`config.mk`:
```
export PLATFORM = ihp-sg13g2
export DESIGN_NAME = apb_ib_cmd_master
export DESIGN_NICKNAME = d
export VERILOG_FILES = /design/src/rtl/apb_ib_cmd_master_pkg.sv /design/src/rtl/apb_mst_cmd_fifo.sv /design/src/rtl/apb_ib_cmd_master.sv
export SDC_FILE = /design/constraint.sdc
export NUM_CORES = 1
export LEC_CHECK = 0
export BUFFER_PORTS_ARGS = -buffer_cell sg13g2_buf_2
export CORE_UTILIZATION = 25
export DETAILED_ROUTE_END_ITERATION = 12
export GPL_TIMING_DRIVEN = 0
export PLACE_DENSITY_LB_ADDON = 0.15
export SLEW_MARGIN = 30
export SYNTH_ARGS = -nofsm -noshare
export SYNTH_HDL_FRONTEND = slang
export SYNTH_HIERARCHICAL = 1
export SYNTH_SLANG_ARGS = --single-unit
```
`constraint.sdc`:
```
create_clock -name clk_i -period 2.4 [get_ports clk_i]
set_input_delay 0.48 -clock clk_i [delete_from_list [all_inputs] [get_ports clk_i]]
set_output_delay 0.48 -clock clk_i [all_outputs]
set_load 0.1 [all_outputs]
```
`src/rtl/apb_ib_cmd_master_pkg.sv`:
```
// Shared definitions for the input-buffer-port APB command master:
// responder register map, master FSM encoding and command record sizing.
package apb_ib_cmd_master_pkg;

   // Input buffer port APB register map (byte addresses, shared with the responder)
   localparam logic [5:0] REG_TOKEN_CFG    = 6'h00;
   localparam logic [5:0] REG_PROG_CFG     = 6'h04;
   localparam logic [5:0] REG_PKT_TOKEN_ID = 6'h10;
   localparam logic [5:0] REG_PKT_CTRL     = 6'h14;
   localparam logic [5:0] REG_PKT_WDATA    = 6'h20;
   localparam logic [5:0] REG_PKT_STATUS   = 6'h24;
   localparam logic [5:0] REG_OPU_INDEX    = 6'h30;
   localparam logic [5:0] REG_OPU_PAYLOAD  = 6'h34;
   localparam logic [5:0] REG_OPU_RELEASE  = 6'h38;
   localparam logic [5:0] REG_OPU_STATUS   = 6'h3C;

   // Master FSM encoding
   typedef logic [1:0] fsm_state_t;
   localparam logic [1:0] ST_IDLE   = 2'd0;
   localparam logic [1:0] ST_SETUP  = 2'd1;
   localparam logic [1:0] ST_ACCESS = 2'd2;
   localparam logic [1:0] ST_RESP   = 2'd3;

   // Command record layout is {addr, write, wdata}
   function automatic int cmd_rec_w(input int aw, input int dw);
      return aw + 1 + dw;
   endfunction

endpackage

```
`src/rtl/apb_mst_cmd_fifo.sv`:
```
// Small synchronous command FIFO. The head entry is presented combinationally
// so the master can load it straight into its APB output registers on pop.
// A push while full is accepted only when a pop happens in the same cycle.
module apb_mst_cmd_fifo #(
   parameter int DW    = 39,
   parameter int DEPTH = 4
)(
   input  logic                     clk_i,
   input  logic                     rst_n_i,
   input  logic                     push_i,
   input  logic [DW-1:0]            wdata_i,
   input  logic                     pop_i,
   output logic [DW-1:0]            rdata_o,
   output logic                     full_o,
   output logic                     empty_o,
   output logic [$clog2(DEPTH):0]   count_o
);
   localparam int PW = $clog2(DEPTH);

   logic [DW-1:0] mem [DEPTH];
   logic [PW-1:0] wr_ptr_reg;
   logic [PW-1:0] rd_ptr_reg;
   logic [PW:0]   count_reg;
   logic          do_push;
   logic          do_pop;

   assign full_o  = (count_reg == (PW+1)'(DEPTH));
   assign empty_o = (count_reg == '0);
   assign count_o = count_reg;
   assign rdata_o = mem[rd_ptr_reg];
   assign do_pop  = pop_i && !empty_o;
   assign do_push = push_i && (!full_o || do_pop);

   // Storage write; no reset needed on the data array
   always_ff @(posedge clk_i) begin
      if (do_push) mem[wr_ptr_reg] <= wdata_i;
   end

   // Pointers wrap naturally because DEPTH is a power of two
   always_ff @(posedge clk_i or negedge rst_n_i) begin
      if (!rst_n_i) begin
         wr_ptr_reg <= '0;
         rd_ptr_reg <= '0;
         count_reg  <= '0;
      end else begin
         if (do_push) wr_ptr_reg <= wr_ptr_reg + 1'b1;
         if (do_pop)  rd_ptr_reg <= rd_ptr_reg + 1'b1;
         case ({do_push, do_pop})
            2'b10:   count_reg <= count_reg + 1'b1;
            2'b01:   count_reg <= count_reg - 1'b1;
            default: count_reg <= count_reg;
         endcase
      end
   end

endmodule

```
`src/rtl/apb_ib_cmd_master.sv`:
```
// APB initiator for the input buffer port register file. Commands are queued
// in a FIFO, executed one APB transfer each (setup, access, wait on pready),
// and answered in order over a valid/ready response channel.
// Optional build macro APB_TIMEOUT_EN: bounds the access phase to
// TIMEOUT_CYCLES cycles and flags aborted transfers on rsp_err_o.
module apb_ib_cmd_master
   import apb_ib_cmd_master_pkg::*;
#(
   parameter int BUS_AW         = 6,
   parameter int BUS_DW         = 32,
   parameter int CMD_FIFO_DEPTH = 4,
   parameter int TIMEOUT_CYCLES = 64
)(
   input  logic              clk_i,
   input  logic              rst_n_i,
   input  logic [BUS_AW-1:0] cmd_addr_i,
   input  logic              cmd_write_i,
   input  logic [BUS_DW-1:0] cmd_wdata_i,
   input  logic              cmd_vld_i,
   output logic              cmd_rdy_o,
   output logic [BUS_DW-1:0] rsp_rdata_o,
   output logic              rsp_err_o,
   output logic              rsp_vld_o,
   input  logic              rsp_rdy_i,
   output logic [BUS_AW-1:0] apb_paddr_m,
   output logic              apb_pwrite_m,
   output logic              apb_psel_m,
   output logic              apb_penable_m,
   output logic [BUS_DW-1:0] apb_pwdata_m,
   input  logic [BUS_DW-1:0] apb_prdata_m,
   input  logic              apb_pready_m,
   output logic              busy_o
);
   localparam int CMD_W = cmd_rec_w(BUS_AW, BUS_DW);
   localparam int CNT_W = $clog2(CMD_FIFO_DEPTH) + 1;

   logic [CMD_W-1:0]  fifo_wdata;
   logic [CMD_W-1:0]  fifo_rdata;
   logic              fifo_push;
   logic              fifo_pop;
   logic              fifo_full;
   logic              fifo_empty;
   logic [CNT_W-1:0]  unused_fifo_count;

   fsm_state_t        state_reg;
   logic [BUS_AW-1:0] paddr_reg;
   logic              pwrite_reg;
   logic [BUS_DW-1:0] pwdata_reg;
   logic              psel_reg;
   logic              penable_reg;
   logic [BUS_DW-1:0] rsp_rdata_reg;
   logic              rsp_vld_reg;

   assign fifo_wdata = {cmd_addr_i, cmd_write_i, cmd_wdata_i};
   assign fifo_push  = cmd_vld_i && !fifo_full;
   // A new transfer starts from IDLE, or straight from RESP once the pending response is taken
   assign fifo_pop   = !fifo_empty &&
                       ((state_reg == ST_IDLE) || ((state_reg == ST_RESP) && rsp_rdy_i));

   apb_mst_cmd_fifo #(
      .DW    (CMD_W),
      .DEPTH (CMD_FIFO_DEPTH)
   ) u_cmd_fifo (
      .clk_i   (clk_i),
      .rst_n_i (rst_n_i),
      .push_i  (fifo_push),
      .wdata_i (fifo_wdata),
      .pop_i   (fifo_pop),
      .rdata_o (fifo_rdata),
      .full_o  (fifo_full),
      .empty_o (fifo_empty),
      .count_o (unused_fifo_count)
   );

`ifdef APB_TIMEOUT_EN
   localparam int TMO_W = $clog2(TIMEOUT_CYCLES) + 1;
   logic [TMO_W-1:0] tmo_cnt_reg;
   logic             tmo_hit;
   logic             rsp_err_reg;

   assign tmo_hit   = (state_reg == ST_ACCESS) && (tmo_cnt_reg == TMO_W'(TIMEOUT_CYCLES - 1));
   assign rsp_err_o = rsp_err_reg;

   // Access-phase wait counter: zero outside ACCESS, counts cycles without pready
   always_ff @(posedge clk_i or negedge rst_n_i) begin
      if (!rst_n_i)                    tmo_cnt_reg <= '0;
      else if (state_reg != ST_ACCESS) tmo_cnt_reg <= '0;
      else if (!apb_pready_m)          tmo_cnt_reg <= tmo_cnt_reg + 1'b1;
   end
`else
   logic unused_tmo_cfg;
   assign unused_tmo_cfg = (TIMEOUT_CYCLES != 0);
   assign rsp_err_o      = 1'b0;
`endif

   // Address/direction/data registers load from the FIFO head on every pop and hold otherwise
   always_ff @(posedge clk_i or negedge rst_n_i) begin
      if (!rst_n_i) begin
         paddr_reg  <= '0;
         pwrite_reg <= 1'b0;
         pwdata_reg <= '0;
      end else if (fifo_pop) begin
         paddr_reg  <= fifo_rdata[CMD_W-1 -: BUS_AW];
         pwrite_reg <= fifo_rdata[BUS_DW];
         pwdata_reg <= fifo_rdata[BUS_DW-1:0];
      end
   end

   // Transfer sequencing: IDLE -> SETUP -> ACCESS -> RESP, with RESP chaining into SETUP
   always_ff @(posedge clk_i or negedge rst_n_i) begin
      if (!rst_n_i) begin
         state_reg     <= ST_IDLE;
         psel_reg      <= 1'b0;
         penable_reg   <= 1'b0;
         rsp_vld_reg   <= 1'b0;
         rsp_rdata_reg <= '0;
`ifdef APB_TIMEOUT_EN
         rsp_err_reg   <= 1'b0;
`endif
      end else begin
         case (state_reg)
            ST_IDLE: begin
               if (fifo_pop) begin
                  psel_reg    <= 1'b1;
                  penable_reg <= 1'b0;
                  state_reg   <= ST_SETUP;
               end
            end
            ST_SETUP: begin
               penable_reg <= 1'b1;
               state_reg   <= ST_ACCESS;
            end
            ST_ACCESS: begin
               if (apb_pready_m) begin
                  rsp_rdata_reg <= pwrite_reg ? '0 : apb_prdata_m;
`ifdef APB_TIMEOUT_EN
                  rsp_err_reg   <= 1'b0;
`endif
                  psel_reg      <= 1'b0;
                  penable_reg   <= 1'b0;
                  rsp_vld_reg   <= 1'b1;
                  state_reg     <= ST_RESP;
               end
`ifdef APB_TIMEOUT_EN
               else if (tmo_hit) begin
                  rsp_rdata_reg <= '0;
                  rsp_err_reg   <= 1'b1;
                  psel_reg      <= 1'b0;
                  penable_reg   <= 1'b0;
                  rsp_vld_reg   <= 1'b1;
                  state_reg     <= ST_RESP;
               end
`endif
            end
            ST_RESP: begin
               if (rsp_rdy_i) begin
                  rsp_vld_reg <= 1'b0;
                  if (fifo_pop) begin
                     psel_reg  <= 1'b1;
                     state_reg <= ST_SETUP;
                  end else begin
                     state_reg <= ST_IDLE;
                  end
               end
            end
            default: state_reg <= ST_IDLE;
         endcase
      end
   end

   assign cmd_rdy_o     = !fifo_full;
   assign rsp_rdata_o   = rsp_rdata_reg;
   assign rsp_vld_o     = rsp_vld_reg;
   assign apb_paddr_m   = paddr_reg;
   assign apb_pwrite_m  = pwrite_reg;
   assign apb_psel_m    = psel_reg;
   assign apb_penable_m = penable_reg;
   assign apb_pwdata_m  = pwdata_reg;
   assign busy_o        = (state_reg != ST_IDLE) || !fifo_empty;

endmodule
```
==> run metrics, run 1 <==
Boundary Pins=~150; Worst setup EP type=flop; count leader, synth=dfrbpq_1; Critical Path RT=2540 ps; largest cells by area after synthesis=dfrbpq_1 54%, mux2_1 16%, mux4_1 6.9%; Crit Path Class=primary input to flop; GRT overflow=0; first-pass GRT wire length=approximately 74 mm; Hold Path Cell Cnt=2; status=finished clean; CTS sink count=about 240; Max Buffers Root-to-Sink=3; PwrDens=slightly above 800 nW/µm²; Worst VDD drop=approximately 6900 µV; period utilisation layout=a little over nine tenths; worst r2r dst=u_cmd_fifo/mem[3][37]; Setup Total Neg Slack=0 ps; Worst R2R Path Depth=19; Synth cell types=34; max reg flops=~160; Worst-path clk slew=approximately 20 ps; gpl congestion=roughly 0.47; Antenna diodes=0; Setup crit start kind=primary input; worst endpoint data arrival time=2420 ps; Hold Vio Cnt, Final=0; MaxCap Viol Count=0; RSZ-0062 raised after global routing=false; area of the core=roughly 85000 µm²; DIE WIDTH=~330 µm; max-fanout violation count=0; Hold Crit Class=flop to flop; Seq cells post-synth=between 200 and 250; critical-path maximum fanout=8; initial antenna violation count=0; Synth Flop Type=dfrbpq_1; area share of the largest cell type after synthesis=54.5%; drt pass-1 iters=4; Antenna Violating Nets Remaining=0; Final min period=between 2000 and 2500 ps; Skew-Pair Late Insertion Delay=roughly 260 ps; synth cell count leaders=239 x dfrbpq_1, 192 x mux2_1, 81 x o21ai_1; fin nets=between 1000 and 1500; worst hold margin=about 280 ps; Post-DP HPWL=slightly above 40 mm; fin. max-slew vios=0; CTS tree=built; Layout fillers=~5500; # Taps=0; Post-Synthesis Cells=about 920; Largest Register=u_cmd_fifo/mem; min-delay src=rsp_rdata_o[28]; largest net degree at the start of global routing=9; WL final=between 50 and 60 mm; number of global-route vias before repair=8975; Cell Area, Synth=around 21000 µm²; FF+latch area=about 12000 µm²; hold endpoint=rsp_rdata_o[28]; Reg2Reg Setup Slack=~150 ps; Setup Skew=~5.5 ps; measured slew at the worst slew-check pin=slightly above 500 ps; Mean Syn Cell Area=23.5 µm²; post-DR wirelength/cell=between 30 and 40 µm; die area=108000 µm²; layout cell share with drive strength beyond 1=between 20% and 30%; Initial DRC Count=281; PortBufs=151; Pleak=roughly 3900 nW; setup violators final=0; root buffer cell=buf_16; row count=between 70 and 80; relative slew slack=between 70% and 80%; Max H-tree Level=3; Multi-input gate area=roughly 8200 µm²; worst r2r src=u_cmd_fifo/count_o[2]; gr usage total=6.25%; Yosys top cell by area=dfrbpq_1; Initial Util=25.2%; maximum clock frequency=around 440 MHz; Die Span Y=328 µm; Synth-to-Final Area Change=23.8%; DR DRC count=0; Vias=about 8000; Vias/cell=6.02; Synth Warn #=4; Seq/Total Area, Yosys=between 50 and 60%; total CTS buffers=39; CTS Hold Bufs=0
==> kinds of logic after synthesis <==
family | Yosys count | share of synthesized area, %
DFF | 239 | 54.5
AOI/OAI and AO/OA | 129 | 6.48
buffers and inverters | 128 | 7.57
and+or+nand+nor | 180 | 7.75
other | 2 | 0.0675
xor gates and xnor gates | 5 | 0.338
muxes | 233 | 23.3
==> per-stage QoR <==
stage | utilization [%] | std cells | power (W) | worst slack, ps | instance area, µm²
after global routing | 31.2 | 1350 | 0.0225 | 0.221 | 26600
after detailed placement | 28.9 | 1306 | 0.0178 | -1020 | 24600
after CTS | 31.2 | 1350 | 0.0216 | 10.0 | 26600
final | 31.2 | 1350 | 0.0214 | 127 | 26600
after floorplan | - | 1071 | 0.0153 | 617 | 22600
after global placement | 28.1 | 1222 | 0.0174 | 192 | 24000
==> worst max-delay path, stage by stage <==
cell and delay, ps:
buf_2 90, and2_2 130, buf_16 90, buf_16 70, buf_1 230, a21oi_1 160, nor2_2 130, nor2b_2 70
a21oi_2 90, and2_1 110, buf_4 110, buf_16 80, buf_4 140, buf_16 100, buf_4 140, mux2_1 180
==> cell type report <==
type | count | share of cell area (%)
tie | 157 | 4.28
clock buffer | 41 | 6.99
buffer | 81 | 5.15
multi-input combinational | 547 | 30.6
timing repair buffer | 237 | 7.97
clock inverter | 1 | 0.0205
inverter | 47 | 0.961
sequential | 239 | 44.0
==> layout by cell type (no fill, tap or decap), drive strengths merged, types with 4 or more instances in the layout <==
| master | count |
|---|---|
| tiehi | 156 |
| or4 | 40 |
| o21ai | 81 |
| nor2 | 49 |
| nand2 | 72 |
| nor3 | 4 |
| inv | 48 |
| buf | 359 |
| nor2b | 5 |
| a21oi | 7 |
| mux2 | 194 |
| mux4 | 39 |
| a221oi | 39 |
| dfrbpq | 239 |
==> where the power goes <==
part	internal [W]	switching, W
clock	0.00249	0.00126
sequential	0.00824	0.000763
combinational	0.00361	0.00505
==> what timing repair did <==
item | in CTS | in global routing
setup endpoints to repair | 158 | 91
resized for setup | 28 | 6
hold endpoints to repair | 0 | 0
setup buffers | 2 | 0
gates cloned | 0 | 0
pin swaps | 1 | 0
==> routing by layer <==
layer / global-route usage [%] / wire length (µm) / vias to the layer above
Metal3: 11.0 / 25100 / 51
Metal5: 0 / 0 / -
Metal4: 0 / 328 / 0
Metal1: - / - / 4266
Metal2: 14.3 / 26300 / 3805
==> how the worst max path moves through the flow <==
| stage | from | end | slack (ps) |
|---|---|---|---|
| 3_3_place_gp | rsp_rdy_i | u_cmd_fifo/mem[1][29] | 190 |
| 6_report | rsp_rdy_i | u_cmd_fifo/mem[3][37] | 130 |
| 4_1_cts | state_reg[0] | u_cmd_fifo/mem[3][29] | 10 |
| 2_1_floorplan | rsp_rdy_i | u_cmd_fifo/mem[1][28] | 620 |
| 5_1_grt | state_reg[0] | u_cmd_fifo/mem[3][33] | 0.2 |
| 3_5_place_dp | u_cmd_fifo/count_o[2] | u_cmd_fifo/mem[1][37] | -1020 |
No activity file was read; power rests on OpenSTA's default activity.
==> inputs of run 2 (changes only) <==
- clock period: 2.4 -> 2.25 ns (I/O delays scaled with it)
==> run 2 against run 1 <==
  * Sequential share of layout area shrank 0.14 points
  * Cell count is essentially flat
  * Register-to-register slack is essentially flat
  * Sequential power grew 6.8%
  * Critical path depth grew 3
  * Via count is essentially flat
  * Power grew 7.0%
  * Cell area grew 0.36%
  * Largest cell class unchanged
  * Worst setup slack gained 19 ps
  * Die area is the same
  * Sequential cell count is the same
  * First-iteration DRC count grew 6.0%
==> run metrics, run 2 (synthesis gave the netlist of run 1 again) <==
Antenna Violating Nets Remaining=0; total CTS buffers=39; WL final=51.7 mm; largest net degree at the start of global routing=9; Pleak=about 3800 nW; CTS tree=built; Final min period=about 2100 ps; crit-path most repeated cell=buf_8; dpl cell area=approximately 25000 µm²; Antenna diodes=0; max reg flops=156; worst endpoint data arrival time=roughly 2300 ps; area of the core=approximately 85000 µm²; relative slew slack=80.1%; internal power=between 0.015 and 0.02 W; Max Buffers Root-to-Sink=3; Initial DRC Count=298; Vias=approximately 8100; die area=108000 µm²; Comb pwr share=about two fifths; post-DR wirelength/cell=38.3 µm; fin nets=between 1000 and 1500; CTS sink count=239; MaxCap Viol Count=0; commonest cells after routing, fill and taps aside=237 x dfrbpq_1, 192 x mux2_1, 189 x buf_2; Largest Register=u_cmd_fifo/mem; first-pass GRT wire length=between 70 and 80 mm; # Taps=0; Synth-to-Final Area Change=24.3%; critical-path maximum fanout=8; DR DRC count=0; Final Cell Area=between 20000 and 30000 µm²; Worst-path clk slew=around 30 ps; setup violators final=0; Hold Vio Cnt, Final=0; row count=77; status=finished clean; gr usage total=under 10%; initial antenna violation count=0; top cell family by delay on the critical path=buffers and inverters; maximum clock frequency=~480 MHz; layout cell share with drive strength beyond 1=between 20% and 30%; Worst VDD drop=7360 µV; period utilisation layout=between 90 and 100%; fin. max-slew vios=0; Hold Crit Class=flop to flop; Critical Path RT=around 2400 ps; Initial Util=roughly a quarter; Die Span Y=approximately 330 µm; Clk pwr share=17.5%; Boundary Pins=about 150; CP peak stage delay=~200 ps; Skew-Pair Late Insertion Delay=between 200 and 300 ps; Worst setup EP type=flop; Setup Skew=between 5 and 6 ps; drt pass-1 iters=4; Post-DP HPWL=slightly above 40 mm; number of global-route vias before repair=~9000; net switching fraction of the power=between 30% and 40%; PwrDens=approximately 860 nW/µm²; most common cell after layout, fill and taps aside=dfrbpq_1; fin util=between 30% and 40%; max-fanout violation count=0; Layout fillers=5487; Max H-tree Level=3; PortBufs=approximately 150; root buffer cell=buf_16; Setup crit start kind=flop; measured slew at the worst slew-check pin=around 500 ps; crit-path cells=buf_16 -> nor3_2 -> buf_8 -> buf_8 -> buf_8 -> buf_8 -> buf_4 -> buf_8 -> buf_8 -> nor2_2 -> nor2b_2 -> a21oi_2 -> and2_1 -> buf_4 -> buf_16 -> buf_8 -> buf_16 -> buf_4 -> mux2_1; Psw=approximately 0.0076 W; Multi-input gate area=slightly above 8000 µm²; CP Buf/Inv Count=13; Crit Path Class=flop to flop; RSZ-0062 raised after global routing=false; gpl congestion=roughly 0.47; CTS Hold Bufs=0; FF+latch area=approximately 12000 µm²; DIE WIDTH=328 µm; register share of total power=41.9%; GRT overflow=0; Vias/cell=roughly 6; CP max stage cell=dfrbpq_2
run 2: per-stage QoR:
| stage | hold slack (ps) | std cells | total power [W] | TNS (ps) | worst slack [ps] |
|---|---|---|---|---|---|
| after floorplan | 281 | 1071 | 0.0164 | 0 | 497 |
| after global placement | 271 | 1222 | 0.0185 | 0 | 71.8 |
| after detailed placement | 276 | 1306 | 0.0189 | -113170 | -1170 |
| after CTS | 283 | 1350 | 0.0231 | 0 | 0.121 |
| after global routing | 296 | 1351 | 0.0240 | 0 | 9.44 |
| final | 279 | 1351 | 0.0229 | 0 | 147 |
run 2: cell type report:
| cell class | instances | share of cell area, % |
|---|---|---|
| inverters | 47 | 0.958 |
| clock inverters | 1 | 0.0204 |
| repair buffers | 238 | 8.23 |
| clock buffers | 41 | 6.96 |
| flip-flops and latches | 239 | 43.9 |
| multi-input cells | 547 | 30.5 |
| plain buffers | 81 | 5.19 |
| tie cells | 157 | 4.27 |
run 2: power by group through the flow:
stage | clock network [W] | registers, W | logic, W
finish | 0.00400 | 0.00961 | 0.00930
global route | 0.00424 | 0.00980 | 0.0100
CTS | 0.00409 | 0.00963 | 0.00937
detailed placement | 0 | 0.00967 | 0.00926
global placement | 0 | 0.00966 | 0.00887
floorplan | 0 | 0.0116 | 0.00478
run 2: what timing repair did:
action | CTS | global route
setup endpoints to repair | 164 | 95
hold endpoints to repair | 0 | 0
setup buffers | 2 | 1
gates resized for setup | 35 | 17
pin swaps | 1 | 1
run 2: path summary, 6_finish.rpt:
path | startpoint | end | slack (ps) | cells past startpoint
max in group asynchronous | rst_n_i | apb_pwdata_m[18] | 780 | 5
setup / recovery | u_cmd_fifo/count_o[2] | u_cmd_fifo/mem[3][37] | 150 | 19
setup reg to reg | u_cmd_fifo/count_o[2] | u_cmd_fifo/mem[3][37] | 150 | 19
min in group asynchronous | rst_n_i | rsp_rdata_o[14] | 600 | 2
hold reg to reg | rsp_rdata_o[28] | rsp_rdata_o[28] | 280 | 2
hold / removal | rsp_rdata_o[28] | rsp_rdata_o[28] | 280 | 2
run 2: tightest hold or removal path, stage by stage, from the launching register on:
cell      delay, ps
dfrbpq_1        170
nand2_1          30
o21ai_1          40
run 2: layer usage:
| metal | wire length (µm) | up-vias | global-route usage, % |
|---|---|---|---|
| Metal4 | 235 | 2 | 0 |
| Metal3 | 25100 | 51 | 11.0 |
| Metal1 | - | 4271 | - |
| Metal5 | 21 | - | 0 |
| Metal2 | 26400 | 3790 | 14.3 |
